`config.mk`:
```
export PLATFORM = asap7
export DESIGN_NAME = microwave_timer_fsm
export DESIGN_NICKNAME = d
export VERILOG_FILES = /design/src/rtl/microwave_timer_fsm.sv
export SDC_FILE = /design/constraint.sdc
export NUM_CORES = 1
export LEC_CHECK = 0
export ABC_AREA = 1
export BUFFER_PORTS_ARGS = -buffer_cell BUFx2_ASAP7_75t_R
export CAP_MARGIN = 20
export CORE_MARGIN = 1
export CORE_UTILIZATION = 60
export CORNER = TC
export DETAILED_ROUTE_END_ITERATION = 8
export HOLD_SLACK_MARGIN = 10.0
export PLACE_DENSITY = 0.8
export SYNTH_ARGS = -nofsm -noshare
export SYNTH_HDL_FRONTEND = slang
export SYNTH_SLANG_ARGS = --single-unit
```
`constraint.sdc`:
```
# times in ps, capacitances in fF
create_clock -name clk -period 482 [get_ports clk]
set_input_delay 72.3 -clock clk [delete_from_list [all_inputs] [get_ports clk]]
set_output_delay 72.3 -clock clk [all_outputs]
set_load 0.5 [all_outputs]
```
`src/rtl/microwave_timer_fsm.sv`:
```
// Microwave cook-timer controller: button edge detect, 1 Hz countdown, one-hot state output.
// Optional MW_AUTO_CLEAR_EN: leave DONE automatically after AUTO_CLEAR_SEC seconds.
module microwave_timer_fsm #(
  parameter int unsigned CLK_HZ         = 100_000_000,
  parameter int unsigned STEP_SEC       = 10,
  parameter int unsigned MAX_SEC        = 999,
  parameter int unsigned AUTO_CLEAR_SEC = 5
) (
  input  logic                  clk,
  input  logic                  reset,
  input  logic                  BTNC,
  input  logic                  BTNU,
  input  logic                  BTND,
  input  logic                  finish,
  output logic [$clog2(1000):0] o_sec,
  output logic                  o_run,
  output logic [3:0]            o_state
);

  localparam int SEC_W = $clog2(1000) + 1;
  localparam int PRE_W = (CLK_HZ > 1) ? $clog2(CLK_HZ) : 1;

  localparam logic [PRE_W-1:0] PRE_LAST = PRE_W'(CLK_HZ - 1);
  localparam logic [SEC_W-1:0] STEP     = SEC_W'(STEP_SEC);
  localparam logic [SEC_W-1:0] SEC_MAX  = SEC_W'(MAX_SEC);

  typedef enum logic [3:0] {
    ST_IDLE  = 4'b0001,
    ST_RUN   = 4'b0010,
    ST_PAUSE = 4'b0100,
    ST_DONE  = 4'b1000
  } state_e;

  state_e           state_q, state_d;
  logic [SEC_W-1:0] sec_q, sec_d, sec_run;
  logic             run_q, run_d;
  logic [PRE_W-1:0] presc_q, presc_d;
  logic [2:0]       btn_hist_q;   // {C, U, D}
  logic             press_c, press_u, press_d;
  logic             cancel, tick;

`ifdef MW_AUTO_CLEAR_EN
  localparam int AUTO_W = (AUTO_CLEAR_SEC > 1) ? $clog2(AUTO_CLEAR_SEC) : 1;
  localparam logic [AUTO_W-1:0] AUTO_LAST = AUTO_W'(AUTO_CLEAR_SEC - 1);
  logic [AUTO_W-1:0] auto_q, auto_d;
`else
  logic unused_auto_clear;
  assign unused_auto_clear = |AUTO_CLEAR_SEC;
`endif

  function automatic logic [SEC_W-1:0] sat_add(input logic [SEC_W-1:0] v);
    logic [SEC_W:0] sum;
    sum = {1'b0, v} + {1'b0, STEP};
    return (sum >= {1'b0, SEC_MAX}) ? SEC_MAX : sum[SEC_W-1:0];
  endfunction

  function automatic logic [SEC_W-1:0] sat_sub(input logic [SEC_W-1:0] v);
    return (v > STEP) ? (v - STEP) : '0;
  endfunction

  assign press_c = BTNC & ~btn_hist_q[2];
  assign press_u = BTNU & ~btn_hist_q[1];
  assign press_d = BTND & ~btn_hist_q[0];
  assign cancel  = press_c & press_d;
  assign tick    = (presc_q == PRE_LAST);

  // NOTE: every output of this block gets a default first, so no path leaves one unassigned and no latch is inferred.
  always_comb begin
    state_d = state_q;
    sec_d   = sec_q;
    presc_d = presc_q;
    sec_run = sec_q;
`ifdef MW_AUTO_CLEAR_EN
    auto_d  = '0;
`endif
    if (cancel && state_q != ST_DONE) begin
      state_d = ST_IDLE;
      sec_d   = '0;
      presc_d = '0;
    end else begin
      unique case (state_q)
        ST_IDLE: begin
          presc_d = '0;
          if (press_c) begin
            if (sec_q != '0) state_d = ST_RUN;
          end else if (press_u) begin
            sec_d = sat_add(sec_q);
          end else if (press_d) begin
            sec_d = sat_sub(sec_q);
          end
        end

        ST_RUN: begin
          presc_d = tick ? '0 : presc_q + PRE_W'(1);
          if (tick) sec_run = sec_q - SEC_W'(1);
          // Reaching zero outranks any button press landing in the same cycle.
          if (tick && sec_q <= SEC_W'(1)) begin
            state_d = ST_DONE;
            sec_d   = '0;
            presc_d = '0;
          end else if (press_c) begin
            state_d = ST_PAUSE;
            sec_d   = sec_run;
          end else if (press_u) begin
            sec_d = sat_add(sec_run);
          end else begin
            sec_d = sec_run;
          end
        end

        ST_PAUSE: begin
          if (press_c) begin
            if (sec_q != '0) state_d = ST_RUN;
          end else if (press_u) begin
            sec_d = sat_add(sec_q);
          end else if (press_d) begin
            sec_d = sat_sub(sec_q);
            if (sat_sub(sec_q) == '0) begin
              state_d = ST_IDLE;
              presc_d = '0;
            end
          end
        end

        ST_DONE: begin
          sec_d   = '0;
          presc_d = '0;
          if (finish) begin
            state_d = ST_IDLE;
          end
`ifdef MW_AUTO_CLEAR_EN
          else begin
            presc_d = tick ? '0 : presc_q + PRE_W'(1);
            auto_d  = auto_q;
            if (tick) begin
              if (auto_q == AUTO_LAST) state_d = ST_IDLE;
              else                     auto_d  = auto_q + AUTO_W'(1);
            end
          end
`endif
        end

        default: begin
          state_d = ST_IDLE;
          sec_d   = '0;
          presc_d = '0;
        end
      endcase
    end
  end

  assign run_d = (state_d == ST_RUN);

  // NOTE: state registers use non-blocking assignments so every flop samples pre-edge values.
  always_ff @(posedge clk or posedge reset) begin
    if (reset) begin
      state_q    <= ST_IDLE;
      sec_q      <= '0;
      run_q      <= 1'b0;
      presc_q    <= '0;
      // NOTE: history resets high so a button already held at reset release is not seen as a press.
      btn_hist_q <= 3'b111;
    end else begin
      state_q    <= state_d;
      sec_q      <= sec_d;
      run_q      <= run_d;
      presc_q    <= presc_d;
      btn_hist_q <= {BTNC, BTNU, BTND};
    end
  end

`ifdef MW_AUTO_CLEAR_EN
  always_ff @(posedge clk or posedge reset) begin
    if (reset) auto_q <= '0;
    else       auto_q <= auto_d;
  end
`endif

  assign o_state = state_q;
  assign o_sec   = sec_q;
  assign o_run   = run_q;

endmodule

```
**Word level (Yosys, flattened, before mapping)**

Cells that the tools add are included.

- Register bits: 46
- Output and inout port bits: 16
- Bits of input ports: 6

- Multiplexer cells: 33
- Bitwise operators: 7
- Add/sub/neg operators: 5
- Reduce and logical (&&, ||, !) cells: 7
- $lt $le $gt $ge: 4
- Equal/unequal tests: 13

Operators by type and width:

| kind | count |
|---|---|
| 27-bit two-way mux | 7 |
| 11-bit two-way mux | 13 |
| 27-bit case mux with 2 select lines | 1 |
| 4-bit two-way mux | 10 |
| 27-bit by 1-bit adder with 27-bit output, second input constant | 1 |
| 27-bit == test, second input constant | 1 |
| 11-bit by 4-bit adder with 12-bit output, second input constant | 2 |
| 12-bit by 10-bit greater-or-equal comparator with 1-bit output, second input constant | 2 |
| 11-bit case mux with 2 select lines | 1 |
| 4-bit case mux with 4 select lines | 1 |
| 3-bit != test, second input constant | 4 |
| 11-bit by 4-bit > comparator with 1-bit output, second input constant | 1 |
| 11-bit by 1-bit less-or-equal comparator with 1-bit output, second input constant | 1 |
| 11-bit zero test | 1 |
| 11-bit nonzero test | 1 |
| 11-bit by 1-bit subtractor with 11-bit output, second input constant | 1 |
| 11-bit by 4-bit subtractor with 11-bit output, second input constant | 1 |
| 4-bit by 2-bit == test with 1-bit output, second input constant | 2 |
| 1-bit AND | 4 |
| 4-bit by 1-bit == test with 1-bit output, second input constant | 1 |
| 4-bit by 3-bit == test with 1-bit output, second input constant | 1 |
| 4-bit == test, second input constant | 1 |
| 4-bit by 1-bit != test with 1-bit output, second input constant | 1 |
| 4-bit != test, second input constant | 1 |
| 6 further kinds | 9 |

**Logic depth before layout (Yosys ltp)**

Gate-level depths: netlist (run 1).

- Depth in word-level cells: 13
- Mapped depth: 20

**Worst setup path after synthesis (run 1)**

Ideal clock, no wire load.

- Kind: reg-to-reg
- From: register presc_q[0]
- To: register sec_q[1], in the netlist o_sec[1]
- Cell stages (with the launch flop): 17
- Path buffers: 0
- Required time: 455.4 ps
- Clock period less this slack: 446.3 ps
- Data arrival time: 419.7 ps
- Slack: 35.7 ps
- Path through: DFFASRHQNx1 -> NOR2x2 -> NAND2x2 -> NOR2x2 -> NAND2x2 -> NOR2x2 -> AND2x4 -> XOR2x2 -> NAND2x2 -> INVx2 -> AOI21x1 -> OAI21x1 -> OAI21x1 -> NOR2x2 -> NAND2x1 -> AOI21x1 -> OAI21x1

- Word-level cells in the longest chain between the ends: 12
- Elaborated cells on any way between the ends: 13
- Classes of those cells: add/sub: 1; order compare: 1; eq/ne: 1; mux: 9; reduce/logical: 1

Ends and longest elaborated chain:

| item | RTL line | text |
|---|---|---|
| start, declared | 37 | `logic [PRE_W-1:0] presc_q, presc_d;` |
| start signal, assigned | 167 | `presc_q <= presc_d;` |
| 27-bit == test * | 65 | `assign tick = (presc_q == PRE_LAST);` |
| 11-bit two-way mux | 95 | `if (tick) sec_run = sec_q - SEC_W'(1);` |
| 11-bit two-way mux | 81 | `unique case (state_q)` |
| 11-bit two-way mux | 76 | `if (cancel && state_q != ST_DONE) begin` |
| 11-bit by 4-bit adder with 12-bit output | 53 | `sum = {1'b0, v} + {1'b0, STEP};` |
| 12-bit by 10-bit greater-or-equal comparator with 1-bit output | 54 | `return (sum >= {1'b0, SEC_MAX}) ? SEC_MAX : sum[SEC_W-1:0];` |
| 11-bit two-way mux | 54 |  |
| 11-bit two-way mux | 104 | `end else if (press_u) begin` |
| 11-bit two-way mux | 101 | `end else if (press_c) begin` |
| 11-bit two-way mux * | 97 | `if (tick && sec_q <= SEC_W'(1)) begin` |
| 11-bit case mux with 2 select lines * | 81 |  |
| 11-bit two-way mux * | 76 |  |
| end signal, assigned | 158 | `sec_q <= '0;` |
| end signal, assigned | 165 | `sec_q <= sec_d;` |
| end, declared | 35 | `logic [SEC_W-1:0] sec_q, sec_d, sec_run;` |

Every way passes the cells marked *; elsewhere a longest branch is shown, timed or not. The select of a mux whose other input is x is not followed.
A chain may end at the register's enable or synchronous reset.

**Worst setup path in the final report (run 1)**

- From: register presc_q[6]
- To: register sec_q[3], in the netlist o_sec[3]

Same word-level chain as after synthesis.

==> out/metrics.yaml, run 1 <==
synthesis:
  synth_seq_cells: 45
  yosys.area.top_type_share: 0.276
  yosysSeqAreaShare: 0.276
  ys.flop_type: "DFFASRHQNx1"
  mappedNetlistArea_sq_um: 61.9
  synthDistinctLibCells: 35
  syn_inst: 504
  yosysTopAreaCell: "DFFASRHQNx1"
  ys_warn_count: 1
  syn_avg_cell_area_sq_um: 0.123
  synthArstFlopShare: 1.00
  synth.area.top_cells: "DFFASRHQNx1 (28%), NOR2x1 (8.2%), NAND2x1 (6.8%)"
floorplan:
  core-area_sq_um: 101
  die_w_um: 12.2
  rows: 37
  initial_utilization: 0.613
  fp.dieH_um: 12.2
  ios: 22
  dieArea_sq_um: 148
clocking:
  tritoncts: "done"
  clk-insertion-delay-late_ps: 61
  h-tree-depth: 2
  cts_sinks: 45
  clockBufferDepth: 2
  cts_buffers: 5
  clockRootBuffer: "BUFx2"
  clk_pin_slew_ps: 45
global_routing:
  grt_max_degree: 46
  track_usage: 0.105
  grt_pass1_wl_um: 2030
  use_m2: 0.247
  grt_pass1_vias: 4327
  overflow: 0
  m4_usage: 0.0236
  grt_busiest_layer: "M2"
  gr-usage-m3: 0.219
hold_path:
  worstHoldPathCells: 2
  min_path_type: "primary input to flip-flop"
timing:
  slew_violations: 0
  rsz0062_at_grt: "false"
  max-slew-margin-rel: 0.331
  hold_viol: 0
  tightestPinTransition_ps: 214
  timing.setup.tns_ps: 0
  fin_crit_sh: 0.964
  skew_ps: 8.14
  layout_setup_ws_ps: 17.4
  fmax_mhz: 2150
  layout_min_cycle_time_ps: 465
  setup_violations: 0
routing:
  wl_m4_um: 131
  viasPerCell: 6.90
  dr.first_iter.drc_count: 91
  vias: 4617
  dr_wl_m3_um: 640
  wl_m2_um: 459
  dr.pass1.iters: 4
  wirelength_um: 1250
  ant_nets: 0
  route.detailed.drc: 0
  wl_per_cell_um: 1.87
cells_and_area:
  fin_nets: 600
  syn_to_final_growth_pct: 12.9
  drive_above_1_share: 0.294
  diodes: 0
  stdcell_count: 669
  layout_commonest_cell: "NOR2x1"
  fill_cells: 549
  final_cell_mix: "NOR2x1 (58), INVx1 (55), NAND2x1 (47), DFFASRHQNx1 (45), TIEHIx1 (45)"
power:
  cellLeakagePower_nw: 56.1
  powerDensity_nw_per_um2: 6810
  ir_worst_vdd_mv: 3.29
status:
  status: "complete, no violations"
placed_design:
  port_buffers: 21
  place_inst: 646
  dpl.hpwl_um: 975
  pre_cts_slack_ps: 12.4
  routabilityCongestion: 0.586
critical_path:
  start_kind: "flip-flop"
  crit_fanout: 6
  arrival_ps: 506
  end_kind: "flip-flop"
  reg2regPathDepth: 17
  worstPathRequired_ps: 523
  critPathKind: "flip-flop to flip-flop"
run:
  drv_cap: 0
## Yosys cell counts (6+ instances only)
cell          n
DFFASRHQNx1  45
OA21x2       26
AOI21x1      21
OR3x1        13
NOR2x2        8
INVx2         7
BUFx2        11
NOR2x1       58
AND2x2       20
NOR3x1       10
XOR2x2       23
AO21x1       29
NAND2x1      48
INVx1        56
OAI21x1      31
OA211x2       6
AND3x1       30
NAND3x1       9
## routing by layer
metal | vias up | part of all wire
M1 | 1804 | -
M2 | 2531 | 0.37
M3 | 265 | 0.51
M4 | 17 | 0.10
M5 | 0 | 0.014
M6 | 0 | 0
M7 | - | 0
## worst max-delay path, cell delays in order (launching register included)
cell and delay, ps:
DFFASRHQNx1 73, NOR2x1 22, NAND2x1 26, NOR2x2 26, NAND2x1 26, NOR2x1 21, INVx1 15, OAI21x1 21
INVx1 25, NOR2x1 27, NAND2x2 24, NOR3x1 19, OAI21x1 21, OAI21x1 27, BUFx3 28, OAI21x1 13
AOI21x1 14, OAI22x1 13
## final timing paths
path / from / to / slack (ps)
max in group asynchronous: reset / o_state[0]$_DFF_PP1_ / 337
setup / recovery: presc_q[6]$_DFFE_PP0P_ / o_sec[3]$_DFFE_PP0P_ / 17
setup reg to reg: presc_q[6]$_DFFE_PP0P_ / o_sec[3]$_DFFE_PP0P_ / 17
min in group asynchronous: reset / o_sec[2]$_DFFE_PP0P_ / 53
hold / removal: BTNU / btn_hist_q[1]$_DFF_PP1_ / 24
hold reg to reg: presc_q[6]$_DFFE_PP0P_ / presc_q[6]$_DFFE_PP0P_ / 67
## what timing repair did
item | 4_1_cts | 5_1_grt
setup buffers | 0 | 12
hold buffers | 3 | 0
endpoints found under the setup margin | 0 | 7
gates resized for setup | 0 | 1
endpoints found under the hold margin | 3 | 0
## power breakdown
group,internal [W],total [W],switching [W]
sequential,0.0000842,0.0000938,0.00000959
combinational,0.000132,0.000319,0.000187
clock,0.0000219,0.0000628,0.0000409
## through the flow
stage                     total power [W]  hold WS, ps   util  instance area, sq um
final                            0.000476         24.1  0.693                  69.9
after floorplan                  0.000366         61.9      -                  63.8
after detailed placement         0.000412         68.0  0.671                  67.7
after global routing             0.000493         20.7  0.693                  69.9
after global placement           0.000409         68.0  0.671                  67.7
after CTS                        0.000474         21.8  0.681                  68.7
## layout make-up
| cell class | instances | area [sq um] | share of cell area |
|---|---|---|---|
| Clock buffer | 6 | 0.569 | 0.00814 |
| Clock inverter | 2 | 0.204 | 0.00292 |
| Inverter | 66 | 3.11 | 0.0444 |
| Tie cell | 45 | 1.97 | 0.0282 |
| Timing Repair Buffer | 58 | 4.78 | 0.0684 |
| Tap cell | 74 | 2.16 | 0.0309 |
| Multi-Input combinational cell | 373 | 40.0 | 0.573 |
| Sequential cell | 45 | 17.1 | 0.244 |
## cell families after synthesis
family | synth area share
buffers and inverters | 0.0775
and+or+nand+nor | 0.354
AOI/OAI and AO/OA | 0.232
xor gates and xnor gates | 0.0596
DFF | 0.276
other | 0.000707
## sequential cells by signal, summed over array words and instances (netlist names)
name,count
o_state,3
o_sec,11
btn_hist_q,3
o_run,1
presc_q,27
No activity file was read; power rests on OpenSTA's default activity.
==> run 2: changes to the inputs <==
==> constraint.sdc (replaced) <==
# times in ps, capacitances in fF
create_clock -name clk -period 482 [get_ports clk]
set_input_delay 24.1 -clock clk [delete_from_list [all_inputs] [get_ports clk]]
set_output_delay 24.1 -clock clk [all_outputs]
set_load 0.5 [all_outputs]
==> run 2 against run 1 <==
Register-to-register slack barely moved; highest routed layer is now M6; global-route usage increased by 0.057 points; combinational power is essentially flat; first-iteration DRC count grew 8.8%; critical endpoint unchanged.
==> out/metrics.yaml, run 2 (synthesized netlist as in run 1, its figures left out) <==
power:
  powerDensity_nw_per_um2: 6740  # -0.96%
  p_seq_frac: 0.197  # about the same
  comb_power_share: 0.672  # about the same
  power_switching_w: 0.000237  # -0.10%
  pwr-share-clk: 0.131  # about the same
  ir_worst_vdd_mv: 3.11  # -5.4%
  swShare: 0.498  # -0.00141
  p_int_w: 0.000239  # +0.46%
  cellLeakagePower_nw: 56.8  # +1.3%
cells_and_area:
  stdcell_count: 680  # +1.6%
  syn_to_final_growth_pct: 14.2
  fin_area_sq_um: 70.7  # +1.1%
  final_cell_mix: "NOR2x1 (58), INVx1 (55), NAND2x1 (47), DFFASRHQNx1 (45), TIEHIx1 (45)"
  largest_register_ff_count: 27  # unchanged
  largest-register: "presc_q"
  drive_above_1_share: 0.307  # +0.0128
  diodes: 0  # unchanged
  fin_nets: 611  # +1.8%
  layout_commonest_cell: "NOR2x1"
placed_design:
  pre_cts_slack_ps: 12.4  # unchanged
  routabilityCongestion: 0.586  # unchanged
  place_inst: 646  # unchanged
  placed_area_sq_um: 67.7  # unchanged
  port_buffers: 21  # unchanged
  dpl.hpwl_um: 975  # unchanged
run:
  drv_cap: 0  # unchanged
floorplan:
  initial_utilization: 0.613  # unchanged
  dieArea_sq_um: 148  # unchanged
  core-area_sq_um: 101  # unchanged
  ios: 22  # unchanged
  fp.dieH_um: 12.2  # unchanged
  rows: 37  # unchanged
  die_w_um: 12.2  # unchanged
timing:
  rsz0062_at_grt: "false"
  skew_ps: 7.67  # -0.478 ps
  hold_viol: 0  # unchanged
  tightestPinTransition_ps: 212  # -2.14 ps
  timing.setup.tns_ps: 0  # unchanged
  layout_setup_ws_ps: 17.1  # -0.277 ps
  fin_crit_sh: 0.964  # about the same
  layout_min_cycle_time_ps: 465  # +0.277 ps
  fmax_mhz: 2150  # about the same
  slew_violations: 0  # unchanged
  setup_violations: 0  # unchanged
  max-slew-margin-rel: 0.338  # +0.00667
critical_path:
  ff2ff_setup_slack_ps: 17  # about the same
  end_kind: "flip-flop"
  critPathKind: "flip-flop to flip-flop"
  arrival_ps: 506  # about the same
  crit_fanout: 6  # unchanged
  worstPathRequired_ps: 523  # about the same
  start_kind: "flip-flop"
clocking:
  clk_pin_slew_ps: 44  # about the same
  clockBufferDepth: 2  # unchanged
  clockRootBuffer: "BUFx2"
  cts_buffers: 5  # unchanged
  cts_sinks: 45  # unchanged
  tritoncts: "done"
  h-tree-depth: 2  # unchanged
  clk-insertion-delay-late_ps: 61  # about the same
routing:
  viasPerCell: 6.82  # -1.1%
  wl_per_cell_um: 1.84  # -1.4%
  vias: 4640  # +0.50%
  dr.first_iter.drc_count: 99  # +8.8%
  wirelength_um: 1250  # +0.24%
  dr.pass1.iters: 4  # unchanged
  ant_nets: 0  # unchanged
  route.detailed.drc: 0  # unchanged
global_routing:
  overflow: 0  # unchanged
  grt_pass1_vias: 4366  # +0.90%
  grt_pass1_wl_um: 2050  # +0.74%
  grt_max_degree: 46  # unchanged
  track_usage: 0.105  # +0.000568
status:
  status: "complete, no violations"
hold_path:
  min_path_type: "primary input to flip-flop"
==> run 2: cell count changes in the layout (fill, tap and decap cells not counted), sizes merged <==
cell	delta
BUF	+11
==> run 2: final timing paths <==
check / from / endpoint / depth (start not counted)
max in group asynchronous: reset / o_state[0]$_DFF_PP1_ / 3
setup reg to reg: presc_q[12]$_DFFE_PP0P_ / o_sec[3]$_DFFE_PP0P_ / 18
min in group asynchronous: reset / o_sec[2]$_DFFE_PP0P_ / 3
setup / recovery: presc_q[12]$_DFFE_PP0P_ / o_sec[3]$_DFFE_PP0P_ / 18
hold / removal: finish / o_state[3]$_DFF_PP0_ / 5
hold reg to reg: presc_q[6]$_DFFE_PP0P_ / presc_q[6]$_DFFE_PP0P_ / 1
==> run 2: layout make-up <==
type	instances	area (sq um)
repair buffers	69	5.58
inverters	66	3.11
well taps	74	2.16
tie cells	45	1.97
clock inverters	2	0.204
fillers	545	30.2
flip-flops and latches	45	17.1
multi-input cells	373	40.0
clock buffers	6	0.569
==> run 2: routing by layer <==
metal	wire length, um	GRT usage	up-vias
M1	-	-	1826
M4	130	0.0231	19
M2	458	0.248	2514
M6	1	0	0
M7	0	0	-
M5	16	0.0175	2
M3	645	0.221	279
==> run 2: what timing repair did <==
action / CTS / global route
gates resized for setup: 0 / 1
endpoints found under the hold margin: 12 / 0
hold buffers: 14 / 0
setup buffers: 0 / 12
endpoints found under the setup margin: 0 / 7
==> run 2: through the flow <==
| step | hold WS [ps] | power (W) | util |
|---|---|---|---|
| 6_report | 21.6 | 0.000476 | 0.701 |
| 3_5_place_dp | 30.7 | 0.000412 | 0.671 |
| 4_1_cts | 19.7 | 0.000475 | 0.689 |
| 2_1_floorplan | 13.7 | 0.000366 | - |
| 3_3_place_gp | 30.5 | 0.000409 | 0.671 |
| 5_1_grt | 19.0 | 0.000495 | 0.701 |
==> run 2: critical path, cell delays in order (launching register included) <==
cell and delay, ps:
DFFASRHQNx1 82, INVx1 27, NOR2x1 16, NAND2x1 14
NOR2x1 16, NAND2x1 19, NOR2x1 21, INVx1 15
OAI21x1 21, INVx1 25, NOR2x1 27, NAND2x2 24
NOR3x1 22, AOI21x1 19, OAI21x1 28, BUFx3 28
OAI21x1 13, AOI21x1 14, OAI22x1 13
==> run 2: power by group through the flow <==
| stage | Combinational (W) | Clock [W] | Sequential [W] |
|---|---|---|---|
| after CTS | 0.000318 | 0.0000635 | 0.0000937 |
| after floorplan | 0.000273 | 0 | 0.0000939 |
| after global routing | 0.000333 | 0.0000666 | 0.0000945 |
| final | 0.000320 | 0.0000626 | 0.0000938 |
| after global placement | 0.000313 | 0 | 0.0000962 |
| after detailed placement | 0.000315 | 0 | 0.0000966 |
